$ cat config.mk
export PLATFORM = asap7
export DESIGN_NAME = hazard_scoreboard
export DESIGN_NICKNAME = d
export VERILOG_FILES = /design/src/rtl/hazard_scoreboard.sv
export SDC_FILE = /design/constraint.sdc
export NUM_CORES = 1
export LEC_CHECK = 0
export ABC_AREA = 1
export BUFFER_PORTS_ARGS = -buffer_cell BUFx2_ASAP7_75t_R
export CORE_MARGIN = 1
export CORE_UTILIZATION = 35
export CORNER = BC
export DETAILED_ROUTE_END_ITERATION = 8
export PLACE_DENSITY = 0.62
export SLEW_MARGIN = 20
export SYNTH_ARGS = -nofsm -noshare
export SYNTH_HDL_FRONTEND = slang
export SYNTH_SLANG_ARGS = --single-unit
$ cat constraint.sdc
# times in ps, capacitances in fF
create_clock -name clk -period 340 [get_ports clk]
set_clock_uncertainty 20 [all_clocks]
set_input_delay 68 -clock clk [delete_from_list [all_inputs] [get_ports clk]]
set_output_delay 68 -clock clk [all_outputs]
set_load 3 [all_outputs]
$ cat src/rtl/hazard_scoreboard.sv
// D-stage hazard unit: tracks destination/Tnew of in-flight instructions, raises stall,
// picks forwarding sources, and counts down the multiply/divide busy window.
module hazard_scoreboard #(
    parameter int STAGES  = 3,
    parameter int TNEW_W  = 3,
    parameter int MUL_CYC = 5,
    parameter int DIV_CYC = 10,
    parameter int SEL_W   = $clog2(STAGES + 1)
) (
    input  logic              clk,
    input  logic              reset,
    input  logic [4:0]        d_rs,
    input  logic [4:0]        d_rt,
    input  logic [TNEW_W-1:0] d_tuse_rs,
    input  logic [TNEW_W-1:0] d_tuse_rt,
    input  logic              d_wr_en,
    input  logic [4:0]        d_wr_addr,
    input  logic [TNEW_W-1:0] d_tnew,
    input  logic              d_mdu_start,
    input  logic              d_mdu_div,
    input  logic              d_mdu_use,
    input  logic              flush,
    output logic              stall,
    output logic [SEL_W-1:0]  fwd_sel_rs,
    output logic [SEL_W-1:0]  fwd_sel_rt,
    output logic              mdu_busy
);

    localparam int MAX_CYC = (MUL_CYC > DIV_CYC) ? MUL_CYC : DIV_CYC;
    localparam int CNT_W   = $clog2(MAX_CYC + 1);

    logic [STAGES:1]   st_valid;
    logic [4:0]        st_addr [1:STAGES];
    logic [TNEW_W-1:0] st_tnew [1:STAGES];
    logic [CNT_W-1:0]  mdu_cnt;

    logic              hit_rs, hit_rt;
    logic [TNEW_W-1:0] hit_tnew_rs, hit_tnew_rt;
    logic [SEL_W-1:0]  hit_k_rs, hit_k_rt;
    logic              stall_rs, stall_rt, stall_mdu;
    logic              accept;

    // Scan oldest to youngest so the youngest match overwrites older ones.
    always_comb begin
        hit_rs      = 1'b0;
        hit_rt      = 1'b0;
        hit_tnew_rs = '0;
        hit_tnew_rt = '0;
        hit_k_rs    = '0;
        hit_k_rt    = '0;
        for (int k = STAGES; k >= 1; k--) begin
            if (st_valid[k] && (st_addr[k] == d_rs) && (st_addr[k] != 5'd0)) begin
                hit_rs      = 1'b1;
                hit_tnew_rs = st_tnew[k];
                hit_k_rs    = SEL_W'(k);
            end
            if (st_valid[k] && (st_addr[k] == d_rt) && (st_addr[k] != 5'd0)) begin
                hit_rt      = 1'b1;
                hit_tnew_rt = st_tnew[k];
                hit_k_rt    = SEL_W'(k);
            end
        end
    end

    always_comb begin
        stall_rs   = hit_rs && (hit_tnew_rs > d_tuse_rs);
        stall_rt   = hit_rt && (hit_tnew_rt > d_tuse_rt);
        stall_mdu  = d_mdu_use && mdu_busy;
        stall      = !flush && (stall_rs || stall_rt || stall_mdu);
        accept     = !stall && !flush;
        fwd_sel_rs = (hit_rs && (hit_tnew_rs == '0)) ? hit_k_rs : '0;
        fwd_sel_rt = (hit_rt && (hit_tnew_rt == '0)) ? hit_k_rt : '0;
        mdu_busy   = (mdu_cnt != '0);
    end

    // Stages never freeze: a stall or flush only injects a bubble into stage 1.
    always_ff @(posedge clk or negedge reset) begin
        if (!reset) begin
            st_valid <= '0;
            for (int k = 1; k <= STAGES; k++) begin
                st_addr[k] <= '0;
                st_tnew[k] <= '0;
            end
        end else begin
            st_valid[1] <= d_wr_en && accept;
            st_addr[1]  <= d_wr_addr;
            st_tnew[1]  <= d_tnew;
            for (int k = 2; k <= STAGES; k++) begin
                st_valid[k] <= st_valid[k-1] && !flush;
                st_addr[k]  <= st_addr[k-1];
                st_tnew[k]  <= (st_tnew[k-1] == '0) ? '0 : st_tnew[k-1] - TNEW_W'(1);
            end
        end
    end

    // A started MDU operation runs to completion even across a flush.
    always_ff @(posedge clk or negedge reset) begin
        if (!reset) begin
            mdu_cnt <= '0;
        end else if (d_mdu_start && accept) begin
            mdu_cnt <= d_mdu_div ? CNT_W'(DIV_CYC) : CNT_W'(MUL_CYC);
        end else if (mdu_cnt != '0) begin
            mdu_cnt <= mdu_cnt - CNT_W'(1);
        end
    end

endmodule

# Word-level counts from Yosys, hierarchy flattened
# Cells that the tools add are included.
# word_totals
word_cells	80
inputBits	31
register_bits	31
out_inout_bits	6
# classes
addsub	3
n_reduce_logical	36
n_lt_le_gt_ge	2
muxes	25
n_eq_ne	6
# ops
cell	count
$eq 5x5->1	6
$mux 3	8
$logic_and 1x1->1	23
$mux 2	8
$reduce_bool 5->1	3
$logic_not 3->1	4
$mux 4	3
$gt 3x3->1	2
$mux 1	6
$sub 3x1->3 const B	2
$reduce_bool 4->1	1
$sub 4x1->4 const B	1
$logic_not 1->1	2
$logic_or 1x1->1	2
$reduce_bool 2->1	1

# Longest topological paths before layout
# Gate-level depths: netlist of the first run.
# logic_depth
ltp_word	15
ltp_mapped	16
mapped_depth_nobuf	16

# Least setup slack after synthesis of the first run
# No wires, ideal clock.
# synth_path
kind	input-to-output
start	input port d_rs[4]
end	output port stall
arrival_time_ps	244.4
n_path_buf	1
required_ps	252.0
path_slack_ps	7.6
stages	13
cell_sequence	BUFx4f AND2x2 INVx2 NAND2x1 NOR2x1 NAND2x1 NAND3x1 AOI21x1 NAND2x1 NAND2x1 OAI21x1 NAND2x1 OA21x2
# synth_between
elab_chain_len	11
elab_cells_between_ends	20
classes_between	order compare (1); eq/ne (3); mux (6); reduce/logical (10)
# synth_rtl
element	line_no	text
from (decl)	12	input logic [4:0] d_rs,
$eq 5x5->1	52	if (st_valid[k] && (st_addr[k] == d_rs) && (st_addr[k] != 5'd0)) begin
$logic_and 1x1->1 (2 in series)	52	
$mux 3 (3 in series)	52	
$gt 3x3->1	66	stall_rs = hit_rs && (hit_tnew_rs > d_tuse_rs);
$logic_and 1x1->1 (*)	66	
$logic_or 1x1->1 (*) (2 in series)	69	stall = !flush && (stall_rs || stall_rt || stall_mdu);
$logic_and 1x1->1 (*)	69	
to (decl)	23	output logic stall,
# Mark *: on every way between the ends. The rest lies on a longest branch, timed or not.

# Worst setup path in the final report of the first run
# layout_path
start	register st_addr[7] in the netlist's numbering
end	output port stall
# layout_between
elab_chain_len	10
elab_cells_between_ends	22
classes_between	order compare (2); eq/ne (2); mux (8); reduce/logical (10)
# layout_rtl
element	line_no	text
from (decl)	33	logic [4:0] st_addr [1:STAGES];
from (signal, indexed assignment)	90	st_addr[k] <= st_addr[k-1];
$eq 5x5->1, on equally long branches	52, 57	
$logic_and 1x1->1, on equally long branches (2 in series)	52, 57	
$mux 3, on equally long branches (2 in series)	52, 57	
$gt 3x3->1, on equally long branches	66, 67	
$logic_and 1x1->1, on equally long branches	66, 67	
$logic_or 1x1->1 (*) (2 in series)	69	
$logic_and 1x1->1 (*)	69	
# Marked as above.

==> flow_summary_export.csv, run 1 <==
group,metric,value,unit
detailed_routing,drc,0,
timing,fmax,2720,MHz
placed_design,place_congestion,0.542,
clock_network,worstSkewPairLatency,37,ps
timing,drv_slew,0,
critical_path,startpoint_type,"flip-flop",
timing,setup_viol,5,
timing,period_minus_slack,368,ps
detailed_routing,wl_per_cell,1.35,um
synth,ys_types,33,
critical_path,required,252,ps
synth,ys_ff_latch,31,
synth,synth_most_common_cell,"INVx1",
synth,synth_top_area_cell,"DFFASRHQNx1",
synth,syn_avg_cell_area,0.129,um2
power_and_ir_drop,power_density,8430,nW/um2
cells_and_area,post-route-util,45.9,%
power_and_ir_drop,finalPower,409,uW
clock_network,cts_tree,"built",
clock_network,hold_buffers,0,
detailed_routing,dr.pass1.iters,2,
floorplan,die_w,12.4,um
critical_path,crit_family,"simple AND/OR/NAND/NOR gates",
detailed_routing,top_layer_used,"M5",
synth,synthCells,294,
clock_network,clockBufferDepth,2,
synth,synth-seq-area-share,31.1,%
placed_design,post-dp-hpwl,572,um
power_and_ir_drop,leakage,29.5,nW
hold_path,hold_class,"primary input to flip-flop",
timing,hold_violations,0,
timing,hold_ws,6.24,ps
cells_and_area,finalNonFillerCells,483,
cells_and_area,syn_to_final_growth,28.4,%
clock_network,h-tree-depth,2,
floorplan,die_h,12.4,um
detailed_routing,via_per_inst,5.33,
critical_path,r2r_slack,19,ps
outcome,violations,"setup timing",
floorplan,ios,37,
timing,timing.final.crit_share,108,%
synth,synth_area_leaders,"DFFASRHQNx1 (31%), NAND2x1 (9.0%), NOR2x1 (8.8%), XOR2x2 (6.8%), OAI21x1 (6.5%)",
floorplan,initial_core_util,35.7,%
clock_network,numCtsBuffers,5,
synth,synth_top_cell_area_share,31.1,%
critical_path,critPathArrivalTime,280,ps
placed_design,portBuffers,36,
placed_design,dp.cells,462,
critical_path,path_cells,"XOR2x2 -> NAND3x1 -> NOR2x1 -> BUFx3 -> AOI21x1 -> NAND2x1 -> INVx1 -> OAI21x1 -> NOR2x1 -> NAND2x1 -> AOI21x1 -> OA21x2 -> BUFx6f",
floorplan,rows,38,
detailed_routing,antenna_left,0,
grt,grt-ovfl-total,0,
floorplan,die-area,154,um2
synth,synth_common_cells,"INVx1 (46), NAND2x1 (39), NOR2x1 (38), DFFASRHQNx1 (31), OAI21x1 (21)",
detailed_routing,num_vias,2576,
critical_path,critPathMaxStageDelay,57,ps
power_and_ir_drop,peakVddDrop,2.63,mV
timing,worst_slew_pin_slew,106,ps
critical_path,cp-end-kind,"primary output",
grt,grt_pass1_vias,2486,
grt,grt_usage,5.53,%
detailed_routing,drt_iter0_markers,27,
floorplan,core-area,106,um2
detailed_routing,drt_wl_total,651,um
clock_network,root_buffer,"BUFx2",
placed_design,place_ws,-12.2,ps
synth,synth_area,37.8,um2
synth,yosys_warnings,1,
critical_path,crit_type,"flip-flop to primary output",
timing,max_slew_margin,66.8,%
clock_network,cts_sinks,31,
synth,async_reset_ff_share,100,%
cells_and_area,diodes,0,
detailed_routing,wl_m2,273,um
cells_and_area,nets,437,
clock_network,clk_pin_slew_worst_paths,24,ps
detailed_routing,dr_wl_m3,321,um
critical_path,crit_path_max_fanout,4,
outcome,status,"complete, but fails checks",
synth,synth_top_flop_cell,"DFFASRHQNx1",
job,maxCapViolCount,0,
grt,grt_first_pass_wirelength,1090,um
timing,rsz0062_at_grt,"yes",
critical_path,crit_slowest_cell,"DFFASRHQNx1",
cells_and_area,drive_gt1_share,39.6,%
timing,finalWorstSetupSlack,-28.1,ps
detailed_routing,wl_m4,32,um
critical_path,path_buf_inv,3,
grt,grt_max_degree,32,
-- registers in the layout, indices dropped and copies added (netlist names) --
| name | cells |
|---|---|
| st_tnew | 9 |
| st_valid | 3 |
| st_addr | 15 |
| mdu_cnt | 4 |
-- final timing paths --
path	startpoint	to	cells past startpoint
setup / recovery	st_addr[7]	stall	13
hold / removal	d_tnew[1]	st_tnew[7]	1
setup reg to reg	st_addr[8]	mdu_cnt[0]	18
hold reg to reg	st_valid[1]	st_valid[2]	1
max in group asynchronous	reset	st_tnew[5]	1
min in group asynchronous	reset	st_addr[3]	1
-- per-stage QoR --
step	area [um2]	setup TNS, ps
floorplan	39.1	0
global placement	46.2	-23.3
detailed placement	46.2	-29.3
CTS	47.7	-91.3
global route	48.5	-144
finish	48.5	-89.0
-- cells in the final DEF (no fill, tap or decap), drive strengths merged, types with 3 or more instances in the layout --
cell type   n
XNOR2      12
NAND3       9
INV        57
XOR2       16
NOR2       42
AND3        4
TIEHI      31
AOI21      15
OA21        9
NAND2      44
NOR3        3
OAI21      21
AO21        7
BUF        83
DFFASRHQN  31
AND2       13
-- repair_timing --
item	in CTS	in global routing
setup buffers	6	7
setup endpoints to repair	5	5
pin swaps	9	16
resized for setup	8	3
gates cloned	0	0
-- power breakdown --
group          switching, mW  total, mW  internal (mW)
Combinational         0.0858      0.166         0.0805
Clock                 0.0515     0.0948         0.0433
Sequential            0.0193      0.148          0.129
Total                  0.157      0.409          0.252
-- cells by family (layout without fill, tap and decap cells) --
| logic type | Yosys count | after routing | share of synthesized area (%) |
|---|---|---|---|
| buf+inv | 57 | 140 | 7.48 |
| simple gates | 121 | 121 | 32.7 |
| other cells | 1 | 31 | 0.116 |
| compound gates | 56 | 56 | 16.7 |
| flops | 31 | 31 | 31.1 |
| xor+xnor | 28 | 28 | 11.9 |
-- final cells by class --
cell class / instances / area [um2]
Fill cell: 577 / 57.3
Multi-Input combinational cell: 205 / 23.3
Sequential cell: 31 / 11.8
Timing Repair Buffer: 77 / 6.52
Inverter: 55 / 2.64
Tap cell: 76 / 2.22
Tie cell: 31 / 1.36
Clock buffer: 6 / 0.598
Clock inverter: 2 / 0.175
-- per-layer routing --
layer / vias to the layer above / global-route usage [%]
M7: - / 0
M6: 0 / 0
M5: 0 / 1.58
M4: 26 / 1.47
M3: 77 / 11.3
M2: 1375 / 12.6
M1: 1098 / -
(Power assumes the default switching activity.)
==> inputs of run 2 (changes only) <==
--- a/config.mk
+++ b/config.mk
@@ -12,6 +12,7 @@
 export CORNER = BC
 export DETAILED_ROUTE_END_ITERATION = 8
 export PLACE_DENSITY = 0.62
+export SKIP_LAST_GASP = 1
 export SLEW_MARGIN = 20
 export SYNTH_ARGS = -nofsm -noshare
 export SYNTH_HDL_FRONTEND = slang
==> constraint.sdc (replaced) <==
# times in ps, capacitances in fF
create_clock -name clk -period 389 [get_ports clk]
set_clock_uncertainty 20 [all_clocks]
set_input_delay 77.8 -clock clk [delete_from_list [all_inputs] [get_ports clk]]
set_output_delay 77.8 -clock clk [all_outputs]
set_load 3 [all_outputs]
==> flow_summary_export.csv, run 2 (same netlist as run 1, synthesis figures left out) <==
group,metric,value,unit
detailed_routing,via_per_inst,5.42,
cells_and_area,nets,416,
floorplan,rows,38,
detailed_routing,num_vias,2505,
cells_and_area,top_regs,"st_addr x15, st_tnew x9, mdu_cnt x4",
timing,hold_violations,0,
timing,fmax,2630,MHz
critical_path,cp-end-kind,"primary output",
power_and_ir_drop,power_density,7580,nW/um2
critical_path,critPathMaxStageDelay,51,ps
grt,grt_first_pass_wirelength,1060,um
clock_network,hold_buffers,0,
clock_network,h-tree-depth,2,
placed_design,place_congestion,0.563,
grt,grt_pass1_vias,2368,
timing,max_slew_margin,67.4,%
timing,hold_ws,14.2,ps
detailed_routing,dr.pass1.iters,3,
critical_path,crit_type,"flip-flop to primary output",
cells_and_area,nFillCells,568,
cells_and_area,final_common_cell,"INVx1",
floorplan,ios,37,
hold_path,hold_class,"flip-flop to flip-flop",
clock_network,root_buffer,"BUFx2",
timing,drv_slew,0,
clock_network,numCtsBuffers,5,
floorplan,die_h,12.4,um
cells_and_area,diodes,0,
cells_and_area,drive_gt1_share,36.0,%
power_and_ir_drop,leakage,27.0,nW
cells_and_area,finalNonFillerCells,462,
cells_and_area,top_register,"st_addr",
critical_path,crit_path_max_fanout,4,
floorplan,die-area,154,um2
cells_and_area,post-route-util,44.1,%
clock_network,cts_sinks,31,
detailed_routing,drt_wl_total,651,um
placed_design,portBuffers,36,
power_and_ir_drop,peakVddDrop,1.98,mV
critical_path,critPathArrivalTime,282,ps
detailed_routing,wl_per_cell,1.41,um
cells_and_area,syn_to_final_growth,23.5,%
grt,grt_max_degree,32,
grt,grt_usage,5.36,%
critical_path,required,291,ps
detailed_routing,drt_iter0_markers,41,
clock_network,worstSkewPairLatency,36,ps
detailed_routing,drc,0,
cells_and_area,final_cell_mix,"INVx1 (46), BUFx2 (42), NAND2x1 (38)",
timing,setup_viol,0,
critical_path,path_cells,"BUFx3 -> BUFx3 -> NAND3x1 -> NOR2x1 -> NOR2x1 -> AND2x4 -> INVx1 -> NOR2x1 -> OAI21x1 -> NAND2x1 -> NAND2x1 -> AOI21x1 -> OA21x2 -> BUFx2",
timing,timing.final.crit_share,97.6,%
detailed_routing,antenna_left,0,
cells_and_area,largest_register_ff_count,15,
floorplan,initial_core_util,35.7,%
critical_path,startpoint_type,"flip-flop",
placed_design,post-dp-hpwl,562,um
timing,worst_slew_pin_slew,104,ps
outcome,status,"finished, final reports clean",
timing,period_minus_slack,380,ps
clock_network,clk_pin_slew_worst_paths,21,ps
critical_path,crit_slowest_cell,"DFFASRHQNx1",
grt,grt-ovfl-total,0,
critical_path,crit_top_cell,"NOR2x1",
floorplan,core-area,106,um2
clock_network,clockBufferDepth,2,
job,maxCapViolCount,0,
placed_design,dp.cells,435,
floorplan,die_w,12.4,um
clock_network,cts_tree,"built",
-- run 2: per-stage QoR --
step / setup TNS (ps) / cell area [um2] / setup WS, ps / total power, mW
final: 0 / 46.7 / 9.47 / 0.354
after global routing: -0.0556 / 46.7 / -0.0556 / 0.368
after detailed placement: 0 / 43.8 / 7.97 / 0.269
after CTS: 0 / 44.8 / 1.15 / 0.352
after floorplan: 0 / 39.1 / 37.0 / 0.243
after global placement: 0 / 43.8 / 7.79 / 0.268
-- run 2: final cells by class --
type	instances	area (um2)	area share, %
Clock buffer	8	0.787	1.69
Inverter	55	2.62	5.62
Multi-Input combinational cell	205	23.3	50.0
Sequential cell	31	11.8	25.2
Tap cell	76	2.22	4.75
Tie cell	31	1.36	2.90
Timing Repair Buffer	56	4.61	9.87
-- run 2: path summary, 6_finish.rpt --
check / startpoint / end / slack, ps / cells past startpoint
min in group asynchronous: reset / st_addr[2] / 35 / 1
setup reg to reg: st_addr[1] / mdu_cnt[3] / 77 / 16
hold reg to reg: st_valid[1] / st_valid[2] / 14 / 1
setup / recovery: st_addr[1] / stall / 9 / 14
max in group asynchronous: reset / st_tnew[4] / 290 / 1
hold / removal: st_valid[1] / st_valid[2] / 14 / 1
-- run 2: metal layers --
| layer | part of all wire, % | wire length (um) | track usage [%] |
|---|---|---|---|
| M7 | 0 | 0 | 0 |
| M6 | 0 | 0 | 0 |
| M5 | 3.7 | 24 | 1.58 |
| M4 | 6.6 | 43 | 1.39 |
| M3 | 49 | 322 | 11.2 |
| M2 | 40 | 261 | 12.0 |
-- run 2: power breakdown --
group	internal [mW]	switching, mW	total [mW]
clock	0.0435	0.0399	0.0835
combinational	0.0665	0.0753	0.142
sequential	0.113	0.0158	0.128
-- run 2: worst max-delay path, delay by kind of cell, from the launching register on --
kind / cells / cell delay, ps
simple gates: 7 / 95
buf+inv: 4 / 55
flops: 1 / 51
compound gates: 3 / 43
-- run 2: what timing repair did --
| item | CTS | global route |
|---|---|---|
| setup buffers | 1 | 18 |
| setup endpoints to repair | 1 | 1 |
| pin swaps | 0 | 15 |
| gates resized for setup | 0 | 3 |
